==> config.mk <==
export PLATFORM = ihp-sg13g2
export DESIGN_NAME = l1_trigger_scaler_v3
export DESIGN_NICKNAME = d
export VERILOG_FILES = /design/src/rtl/l1_trigger_scaler_v3.sv
export SDC_FILE = /design/constraint.sdc
export NUM_CORES = 1
export LEC_CHECK = 0
export BUFFER_PORTS_ARGS = -buffer_cell sg13g2_buf_2
export CAP_MARGIN = 20
export CORE_ASPECT_RATIO = 1.5
export CORE_MARGIN = 22
export CORE_UTILIZATION = 55
export DETAILED_ROUTE_END_ITERATION = 8
export PLACE_DENSITY = 0.75
export REMOVE_ABC_BUFFERS = 1
export SLEW_MARGIN = 10
export SYNTH_ARGS = -nofsm -noshare
export SYNTH_HDL_FRONTEND = slang
export SYNTH_SLANG_ARGS = --single-unit
==> constraint.sdc <==
create_clock -name clk_i -period 3.65 [get_ports clk_i]
set_clock_uncertainty 0.1 [all_clocks]
set_input_delay 0.1825 -clock clk_i [delete_from_list [all_inputs] [get_ports clk_i]]
set_output_delay 0.1825 -clock clk_i [all_outputs]
set_load 0.05 [all_outputs]
==> src/rtl/l1_trigger_scaler_v3.sv <==
// rtl/l1_trigger_scaler_v3.sv - per-beam L1 trigger qualifier with holdoff and gated rate scaler
// Optional peak-hold registers are built when L1_SCALER_PEAK_EN is defined.
module l1_trigger_scaler_v3 #(
  parameter int NBEAMS       = 2,
  parameter int COUNT_BITS   = 32,
  parameter int PERIOD_BITS  = 48,
  parameter int HOLDOFF_BITS = 8,
  localparam int BEAM_ADR_BITS = (NBEAMS > 1) ? $clog2(NBEAMS) : 1
) (
  input  logic                     clk_i,
  input  logic                     rst_i,
  input  logic [NBEAMS-1:0]        trig_i,
  input  logic [NBEAMS-1:0]        mask_i,
  input  logic [HOLDOFF_BITS-1:0]  holdoff_i,
  input  logic [PERIOD_BITS-1:0]   period_i,
  input  logic                     continuous_i,
  input  logic                     start_i,
  input  logic                     stop_i,
  output logic [NBEAMS-1:0]        trigger_o,
  output logic                     busy_o,
  output logic                     done_o,
  input  logic                     rd_stb_i,
  input  logic [BEAM_ADR_BITS-1:0] rd_beam_i,
  input  logic                     rd_peak_i,
  input  logic                     peak_clr_i,
  output logic                     rd_ack_o,
  output logic [COUNT_BITS-1:0]    rd_dat_o,
  output logic                     rd_sat_o
);

  typedef enum logic [1:0] {
    S_IDLE,
    S_COUNT,
    S_LATCH
  } state_t;

  localparam logic [COUNT_BITS-1:0] CNT_MAX = '1;

  state_t                  state;
  logic [HOLDOFF_BITS-1:0] hold [NBEAMS];
  logic [NBEAMS-1:0]       q;
  logic [PERIOD_BITS-1:0]  timer;
  logic [PERIOD_BITS-1:0]  last;
  logic [COUNT_BITS-1:0]   acc  [NBEAMS];
  logic [COUNT_BITS-1:0]   snap [NBEAMS];
  logic [NBEAMS-1:0]       sat;
  logic [NBEAMS-1:0]       snap_sat;
  logic                    latch_take;
  logic [COUNT_BITS-1:0]   rd_sel_dat;
  logic                    rd_sel_sat;

  always_comb begin
    q = '0;
    for (int b = 0; b < NBEAMS; b++) begin
      q[b] = trig_i[b] & mask_i[b] & (hold[b] == '0);
    end
  end

  // A zero period behaves as a one-clock gate.
  assign last = (period_i == '0) ? '0 : period_i - PERIOD_BITS'(1);

  assign latch_take = (state == S_LATCH) && !stop_i && !start_i;

  always_ff @(posedge clk_i) begin
    if (rst_i) begin
      trigger_o <= '0;
      for (int b = 0; b < NBEAMS; b++) begin
        hold[b] <= '0;
      end
    end else begin
      trigger_o <= q;
      for (int b = 0; b < NBEAMS; b++) begin
        if (q[b]) begin
          hold[b] <= holdoff_i;
        end else if (hold[b] != '0) begin
          hold[b] <= hold[b] - HOLDOFF_BITS'(1);
        end
      end
    end
  end

  always_ff @(posedge clk_i) begin
    if (rst_i) begin
      state    <= S_IDLE;
      timer    <= '0;
      busy_o   <= 1'b0;
      done_o   <= 1'b0;
      sat      <= '0;
      snap_sat <= '0;
      for (int b = 0; b < NBEAMS; b++) begin
        acc[b]  <= '0;
        snap[b] <= '0;
      end
    end else begin
      done_o <= 1'b0;
      if (stop_i) begin
        state  <= S_IDLE;
        busy_o <= 1'b0;
      end else if (start_i) begin
        state  <= S_COUNT;
        busy_o <= 1'b1;
        timer  <= '0;
        sat    <= '0;
        for (int b = 0; b < NBEAMS; b++) begin
          acc[b] <= '0;
        end
      end else begin
        case (state)
          S_COUNT: begin
            timer <= timer + PERIOD_BITS'(1);
            for (int b = 0; b < NBEAMS; b++) begin
              if (q[b]) begin
                if (acc[b] == CNT_MAX) begin
                  sat[b] <= 1'b1;
                end else begin
                  acc[b] <= acc[b] + COUNT_BITS'(1);
                end
              end
            end
            // >= keeps the gate from running away if period_i shrinks below the timer.
            if (timer >= last) begin
              state <= S_LATCH;
            end
          end
          S_LATCH: begin
            // done_o rises together with the new snapshot becoming readable.
            done_o   <= 1'b1;
            snap_sat <= sat;
            for (int b = 0; b < NBEAMS; b++) begin
              snap[b] <= acc[b];
            end
            if (continuous_i) begin
              state <= S_COUNT;
              timer <= '0;
              sat   <= '0;
              for (int b = 0; b < NBEAMS; b++) begin
                acc[b] <= COUNT_BITS'(q[b]);
              end
            end else begin
              state  <= S_IDLE;
              busy_o <= 1'b0;
            end
          end
          default: begin
          end
        endcase
      end
    end
  end

`ifdef L1_SCALER_PEAK_EN
  logic [COUNT_BITS-1:0] peak [NBEAMS];

  always_ff @(posedge clk_i) begin
    if (rst_i || peak_clr_i) begin
      for (int b = 0; b < NBEAMS; b++) begin
        peak[b] <= '0;
      end
    end else if (latch_take) begin
      for (int b = 0; b < NBEAMS; b++) begin
        if (acc[b] > peak[b]) begin
          peak[b] <= acc[b];
        end
      end
    end
  end

  always_comb begin
    rd_sel_dat = '0;
    rd_sel_sat = 1'b0;
    for (int b = 0; b < NBEAMS; b++) begin
      if (int'(rd_beam_i) == b) begin
        rd_sel_dat = rd_peak_i ? peak[b] : snap[b];
        rd_sel_sat = rd_peak_i ? 1'b0 : snap_sat[b];
      end
    end
  end
`else
  logic unused_peak;
  assign unused_peak = rd_peak_i | peak_clr_i | latch_take;

  always_comb begin
    rd_sel_dat = '0;
    rd_sel_sat = 1'b0;
    for (int b = 0; b < NBEAMS; b++) begin
      if (int'(rd_beam_i) == b) begin
        rd_sel_dat = snap[b];
        rd_sel_sat = snap_sat[b];
      end
    end
  end
`endif

  always_ff @(posedge clk_i) begin
    if (rst_i) begin
      rd_ack_o <= 1'b0;
      rd_dat_o <= '0;
      rd_sat_o <= 1'b0;
    end else begin
      rd_ack_o <= rd_stb_i;
      rd_dat_o <= rd_stb_i ? rd_sel_dat : '0;
      rd_sat_o <= rd_stb_i & rd_sel_sat;
    end
  end

endmodule

# Word level (Yosys, flattened, before mapping)
# Memory sizes are Yosys's and may differ from the RTL's.
# Cells that the tools add are included.
# totals
ff_bits,92
latch_bits,0
ram_bits,144
mem_bits_ro,0
output_inout_bits,38
elab_cells,149
mem_count,3
# mem_list
memory,depth,width,rd,rd_ports_with_merged_regs,write_ports,line_no,rtl
acc,2,32,2,0,2,44,logic [COUNT_BITS-1:0] acc [NBEAMS];
snap,2,32,2,0,2,45,logic [COUNT_BITS-1:0] snap [NBEAMS];
hold,2,8,2,0,2,40,logic [HOLDOFF_BITS-1:0] hold [NBEAMS];
# op_classes
n_addsub,6
n_mul,0
div,0
magnitude_cmp,1
n_eq_ne,12
n_shift,0
mux,77
bitwise_logic,20
reduce_logical,18
# op_table
cell,n
$mux W32,9
$mux W48,3
$pmux W48 S2,1
$add A32 B1 Y32 const B,2
$eq A32 B32 Y1 const B,2
$mux W1,55
$add A48 B1 Y48 const B,1
$ge A48 B48 Y1,1
$logic_not A48 Y1,1
$sub A48 B1 Y48 const B,1
$mux W8,4
$ne A3 B3 Y1 const B,6
$logic_not A8 Y1,2
$reduce_bool A8 Y1,2
$sub A8 B1 Y8 const B,2
$or A1 B1 Y1,12
$reduce_and A5 Y1,2
$pmux W2 S2,2
$mux W2,3
$reduce_and A2 Y1,3
$reduce_and A3 Y1,2
$and A1 B1 Y1,5
$reduce_bool A2 Y1,2
$reduce_or A2 Y1,2
other kinds (7),9

# Longest topological paths before layout
# Gate-level depths: netlist of run 1.
# An unclocked memory read counts as a cell.
# depth
word_depth,11
ltp_mapped,18

# Worst setup path before layout of run 1
# OpenSTA, ideal clock, no wires.
# synth_path
path_type,in2reg
from,input port period_i[0]
to,register state[1]
setup_ps,123
t_arrival_ps,2002
t_required_ps,3427
slack_ps,1425
cell_stages,16
n_path_buf,5
path_cell_list,buf_8 nor4_2 buf_4 and4_2 buf_8 nand4_1 buf_4 nor3_2 o21ai_1 a221oi_1 and4_1 and4_1 buf_8 and2_1 a221oi_1 a21oi_2
# synth_via
elab_chain_cells,5
elab_cells_between_ends,6
classes_between,1 x add/sub; 1 x order compare; 1 x eq/ne; 1 x mux; 2 x reduce/logical
# synth_lines
element,line_no,rtl
from (decl),15,"input logic [PERIOD_BITS-1:0] period_i,"
$sub A48 B1 Y48 / $logic_not A48 Y1 (equally long branches),60,assign last = (period_i == '0) ? '0 : period_i - PERIOD_BITS'(1);
$mux W48 *,60,
$ge A48 B48 Y1 *,121,if (timer >= last) begin
$ne A2 B2 Y1 (no line) *,--,
$reduce_and A2 Y1 (no line) *,--,
to (signal assigned),122,state <= S_LATCH;
to (signal assigned),133,state <= S_COUNT;
to (signal assigned),140,state <= S_IDLE;
to (decl),39,state_t state;
# Every way passes the cells marked *; elsewhere a longest branch is shown, timed or not.
# A chain may end at the register's enable or synchronous reset.

==> reports/qor.yml, run 1 <==
drt-initial-drc-count: 791
cts_max_path_buffers: 3
grt_max_degree: 9
crit_buf_inv: 1
most-common-layout-cells: "nand2_1, dfrbpq_1, tiehi"
pin_count: 107
final_common_cell: "nand2_1"
hpwl_um: 39220
hold_viol_final: 0
via_per_inst: 6.063
vias: 12800
cts-root-buf: "buf_8"
worst-path-max-fanout: 7
syn_inst: 1847
setup_violations: 0
seq_area_frac_synth_pct: 42.88
synth_area_leaders: "dfrbpq_1, nand2_1, a21oi_1, nor2_1, buf_1"
cp.required_ns: 3.72
wl_metal4_um: 2967
drv_cap: 0
clock_latency_ns: 0.29
h-tree-depth: 3
grt_antenna_before_repair: 1
syn_to_final_growth_pct: 11.24
gr-total-overflow: 0
outcome: "finished clean"
p_leak_nw: 1282
drt_pass1_iterations: 5
nWellTaps: 0
worstPathCellList: "nor4_2, inv_1, nor4_2, nand3_1, nor2_2, nand3_1, a21oi_1, nand2b_1, nor3_1, xnor2_1, nor2_1"
fin_tns_setup_ns: 0
final_antenna_net_count: 0
ir_worst_vdd_mv: 4.134
crit_family: "simple AND/OR/NAND/NOR gates"
n_antenna_cell: 0
start_kind: "register"
placementRows: 71
yosys_register_bits: 236
maxSlewViolCount: 0
ys_warn_count: 1
min_from: "start_i"
core_area_um2: 48440
clock_sinks: 236
post_drt_wl_per_cell_um: 23.39
r2r-start: "hold[0][0]$_SDFFCE_PN0P_"
worstSetupPathType: "reg -> reg"
nNetsFinal: 2179
synth_top_area_share_pct: 42.88
hold_class: "in -> reg"
synthesis.area_um2: 26970
cts_tree: "built"
grt_setup_unrepaired: "no"
dr_wl_metal3_um: 17780
initial_core_util_pct: 55.67
clk_pin_slew_worst_paths_ns: 0.03
grt_pass1_wl_um: 78070
drive_gt1_share_pct: 9.095
worst_path_largest_cell_delay_ns: 0.35
postRouteWirelength_um: 49390
cp_data_arrival_time_ns: 2.73
drv_fanout: 0
cpMaxStageDelayCell: "a21oi_1"
post-route-period-util_pct: 72.78
wl_metal2_um: 28600
dieArea_um2: 70850
die_w_um: 224.8
syn_area_per_cell_um2: 14.60
rrSetupSlack_ns: 0.99
ys_types: 40
slew_headroom_pct: 80.78
die_height_um: 315.2
io_buffer_count: 104
cts_buffers: 39
worst_slew_pin_slew_ns: 0.4819
synth-main-ff-cell: "dfrbpq_1"
postLayoutCellArea_um2: 30000
fmax_ghz: 0.3764
p_per_area_nw_per_um2: 207.0
cp-startpoint: "hold[0][0]$_SDFFCE_PN0P_"
critPathCaptureType: "register"
place_area_um2: 28170
drc: 0
grt_pass1_vias: 12190
grt_usage_pct: 9.137
min_period_ns: 2.657
yosys.area.top_type: "dfrbpq_1"
gp_congestion: 0.5258
## routing by layer
metal | up-vias | track usage (%) | share of wire (%)
Metal5 | - | 0 | 0.067
Metal4 | 4 | 0.6634 | 6.0
Metal3 | 413 | 11.50 | 36
Metal2 | 5742 | 26.26 | 58
Metal1 | 6641 | - | -
## layout make-up
| class | instances | area, um^2 |
|---|---|---|
| clock inverters | 1 | 10.89 |
| inverters | 66 | 359.3 |
| repair buffers | 222 | 1883 |
| multi-input cells | 1309 | 12800 |
| clock buffers | 41 | 1664 |
| fillers | 2570 | 18440 |
| tie cells | 236 | 1713 |
| flip-flops and latches | 236 | 11560 |
## synth_stat cells, types with 34 or more instances
| cell | n |
|---|---|
| nand2_1 | 253 |
| dfrbpq_1 | 236 |
| a21oi_1 | 185 |
| nor2_1 | 181 |
| buf_1 | 145 |
| o21ai_1 | 95 |
| nand3_1 | 70 |
| inv_1 | 66 |
| xnor2_1 | 63 |
| nand4_1 | 56 |
| nand2b_1 | 50 |
| xor2_1 | 50 |
| buf_2 | 47 |
| nor3_1 | 45 |
| and2_1 | 34 |
## worst reg2reg max path: cells and delay by family, from the launching register on
kind / cells / stage delay [ns]
compound gates: 1 / 0.35
flops: 1 / 0.21
buf+inv: 1 / 0.08
xor+xnor: 1 / 0.14
simple gates: 8 / 1.66
## path summary, 6_finish.rpt
| check | endpoint | cells after the start |
|---|---|---|
| min reg2reg | sat[1]$_SDFFE_PP0P_ | 2 |
| min | busy_o$_SDFFE_PP0P_ | 3 |
| max | acc[0][20]$_SDFFCE_PP0P_ | 11 |
| max reg2reg | acc[0][20]$_SDFFCE_PP0P_ | 11 |
## flip-flops by register name (all words and copies together), names as in the netlist
signal,flops
acc,64
busy_o,1
hold,16
trigger_o,2
rd_sat_o,1
done_o,1
snap,64
rd_ack_o,1
rd_dat_o,32
state,2
timer,48
sat,2
snap_sat,2
## where the power goes
group	switching, W	internal [W]	total [W]
clock network	0.000747	0.00145	0.00220
registers	0.0000317	0.00358	0.00362
logic	0.000242	0.000149	0.000391
total	0.00102	0.00519	0.00621
## cells by family (layout without fill, tap and decap cells)
group / Yosys count / after routing / synth area share [%]
AND/OR/NAND/NOR: 848 / 848 / 28.54
XOR/XNOR: 113 / 113 / 6.083
buffers and inverters: 301 / 330 / 9.615
other: 1 / 236 / 0.02691
flip-flops: 236 / 236 / 42.88
multiplexers: 7 / 7 / 0.5450
AO/OA/AOI/OAI: 341 / 341 / 12.32
## metrics by stage
stage | hold slack (ns) | total power [W] | setup WS (ns) | utilization [%] | std cells
after floorplan | 0.1352 | 0.003885 | 0.7548 | - | 1847
after global placement | 0.1733 | 0.004012 | 0.8287 | 58.17 | 2060
after detailed placement | 0.1797 | 0.004021 | 0.8114 | 58.17 | 2060
after CTS | 0.01742 | 0.006228 | 0.9804 | 61.93 | 2111
after global routing | 0.02623 | 0.006372 | 0.7816 | 61.93 | 2111
final | 0.05189 | 0.006209 | 0.9934 | 61.93 | 2111
## timing repair
| action | CTS | global route |
|---|---|---|
| setup buffers | 0 | 0 |
| hold buffers | 9 | 0 |
| gates resized for setup | 0 | 0 |
| hold endpoints to repair | 15 | 0 |
Note: power is estimated with default switching activity, not from simulation.
==> run 2, diff against run 1 <==
==> constraint.sdc (replaced) <==
create_clock -name clk_i -period 2.6 [get_ports clk_i]
set_clock_uncertainty 0.1 [all_clocks]
set_input_delay 0.13 -clock clk_i [delete_from_list [all_inputs] [get_ports clk_i]]
set_output_delay 0.13 -clock clk_i [all_outputs]
set_load 0.05 [all_outputs]
==> run 2 against run 1 <==
  * Cell count is 2.4% higher
  * Critical path depth stayed put
  * Utilization is 0.88 points higher
  * Combinational power is 45% higher
  * Critical path type unchanged
  * Critical endpoint is now timer[47]$_SDFFE_PP0P_
  * Largest power group unchanged
==> reports/qor.yml, run 2 (synthesis results as in run 1) <==
outcome: "finished clean"
worst-path-max-fanout: 4  # -3
reg2reg_depth: 11  # unchanged
p_leak_nw: 1258  # -1.9%
n_antenna_cell: 0  # unchanged
cp_data_arrival_time_ns: 2.43  # -0.30 ns
start_kind: "register"
worstPathCellList: "nand4_1, or4_1, nor4_2, nand4_1, nor4_2, and4_1, and3_2, and3_2, nand3_1, xor2_1, nor2_1"
grt_use_metal3_pct: 11.80  # +0.30 points
post_cts_resized: 0  # unchanged
p_per_area_nw_per_um2: 287.2  # +39%
grt_antenna_before_repair: 0  # -1
vias: 13060  # +2.0%
cts_tree: "built"
cts_buffers: 39  # unchanged
setup_ws_ns: 0.2401  # -0.7533 ns
reg_top3: "acc: 64 flops, snap: 64 flops, timer: 48 flops"
cts-root-buf: "buf_8"
power_w: 0.008738  # +41%
syn_to_final_growth_pct: 12.81
drv_fanout: 0  # unchanged
final_common_cell: "nand2_1"
drt-initial-drc-count: 832  # +5.2%
grt_pass1_vias: 12430  # +2.0%
postRouteWirelength_um: 50740  # +2.8%
switchingPower_w: 0.001446  # +42%
hpwl_um: 40330  # +2.8%
swShare_pct: 16.55  # +0.12 points
grt_max_degree: 9  # unchanged
hold_viol_final: 0  # unchanged
clk_pin_slew_worst_paths_ns: 0.03  # about the same
min_period_ns: 2.360  # -0.2967 ns
gr-total-overflow: 0  # unchanged
pin_count: 107  # unchanged
final_util_pct: 62.80  # +0.88 points
cpMaxStageDelayCell: "nor4_2"
post_drt_wl_per_cell_um: 23.48  # +0.37%
metal4_usage_pct: 0.6384  # -0.025 points
critPathCaptureType: "register"
placed_cells: 2106  # +2.2%
ir_worst_vdd_mv: 6.209  # +50%
worst_slew_pin_slew_ns: 0.4202  # -0.06170 ns
p_seq_share_pct: 58.1  # about the same
io_buffer_count: 104  # unchanged
cp.required_ns: 2.67  # -1.05 ns
combPwrFrac_pct: 6.5  # +0.2 points
wl_metal2_um: 29330  # +2.5%
min_from: "holdoff_i[6]"
drv_cap: 0  # unchanged
setup_violations: 0  # unchanged
reg2reg_to: "timer[47]$_SDFFE_PP0P_"
clock_sinks: 236  # unchanged
worstSetupPathType: "reg -> reg"
wl_metal4_um: 2843  # -4.2%
dieArea_um2: 70850  # unchanged
final_antenna_net_count: 0  # unchanged
layout.cells.non_filler: 2161  # +2.4%
fmax_ghz: 0.4237  # +13%
nWellTaps: 0  # unchanged
die_height_um: 315.2  # unchanged
slew_headroom_pct: 83.24  # +2.5 points
placementRows: 71  # unchanged
grt_usage_pct: 9.381  # +0.24 points
post-route-period-util_pct: 90.77  # +18 points
maxSlewViolCount: 0  # unchanged
cts_max_path_buffers: 3  # unchanged
grt_pass1_wl_um: 80160  # +2.7%
hold_depth: 5  # +2
grt_setup_unrepaired: "no"
pwr-share-clk_pct: 35.4  # about the same
h-tree-depth: 3  # unchanged
fillers: 2562  # -0.31%
use_metal2_pct: 27.01  # +0.75 points
p_int_w: 0.007291  # +41%
crit_path_end: "timer[47]$_SDFFE_PP0P_"
core_area_um2: 48440  # unchanged
clock_latency_ns: 0.29  # about the same
via_per_inst: 6.043  # -0.34%
die_w_um: 224.8  # unchanged
drive_gt1_share_pct: 9.255  # +0.16 points
grt-busiest-layer: "Metal2"
most-common-layout-cells: "nand2_1, dfrbpq_1, tiehi"
initial_core_util_pct: 55.67  # unchanged
rrSetupSlack_ns: 0.24  # -0.75 ns
r2r-start: "timer[7]$_SDFFE_PP0P_"
preCtsSetupSlack_ns: 0.04881  # -0.7626 ns
cp-startpoint: "timer[7]$_SDFFE_PP0P_"
gp_congestion: 0.5251  # -0.13%
dr_wl_metal3_um: 18570  # +4.4%
nNetsFinal: 2229  # +2.3%
holdWs_ns: 0.06349  # +0.01161 ns
drt_pass1_iterations: 5  # unchanged
hold_class: "in -> reg"
worst_path_largest_cell_delay_ns: 0.25  # -0.10 ns
drc: 0  # unchanged
run 2: changes by cell type in the layout (fill, tap and decap cells not counted), sizes merged:
cell,delta
buf,+46
dlygate4sd3,+4
run 2: power by group through the flow:
stage	Sequential (W)	Combinational [W]	Clock [W]
after floorplan	0.00511	0.000341	0
after global placement	0.00511	0.000525	0
after detailed placement	0.00512	0.000536	0
after CTS	0.00508	0.000553	0.00314
after global routing	0.00508	0.000633	0.00326
final	0.00508	0.000566	0.00309
run 2: how the worst min path moves through the flow:
| stage | end | slack, ns |
|---|---|---|
| 5_1_grt | hold[1][6]$_DFFE_PP_ | 0.05 |
| 6_report | hold[1][6]$_DFFE_PP_ | 0.06 |
| 3_5_place_dp | sat[1]$_SDFFE_PP0P_ | 0.17 |
| 3_3_place_gp | sat[1]$_SDFFE_PP0P_ | 0.17 |
| 2_1_floorplan | hold[0][1]$_SDFFCE_PN0P_ | 0.08 |
| 4_1_cts | busy_o$_SDFFE_PP0P_ | 0.008 |
run 2: final cells by class:
cell class / instances / area, um^2 / share of cell area, %
multi-input cells: 1309 / 12800 / 42.09
clock inverters: 1 / 10.89 / 0.03579
repair buffers: 272 / 2308 / 7.587
inverters: 66 / 359.3 / 1.181
tie cells: 236 / 1713 / 5.630
flip-flops and latches: 236 / 11560 / 38.01
clock buffers: 41 / 1664 / 5.469
run 2: metrics by stage:
stage	cell area, um^2	TNS (ns)
after detailed placement	28530	0
after floorplan	26440	-11.60
after global routing	30420	0
after global placement	28530	0
after CTS	30400	0
final	30420	0
run 2: per-layer routing:
metal	up-vias	part of all wire, %
Metal2	5890	58
Metal4	2	5.6
Metal3	417	37
Metal5	-	0.0079
Metal1	6750	-
run 2: repair_timing:
item	in CTS	in global routing
hold buffers	12	1
setup buffers	0	0
hold endpoints to repair	19	1
run 2: worst max-delay path, delay by kind of cell, from the launching register on:
family,cells,cell delay (ns)
xor+xnor,1,0.12
flops,1,0.23
simple gates,10,1.79
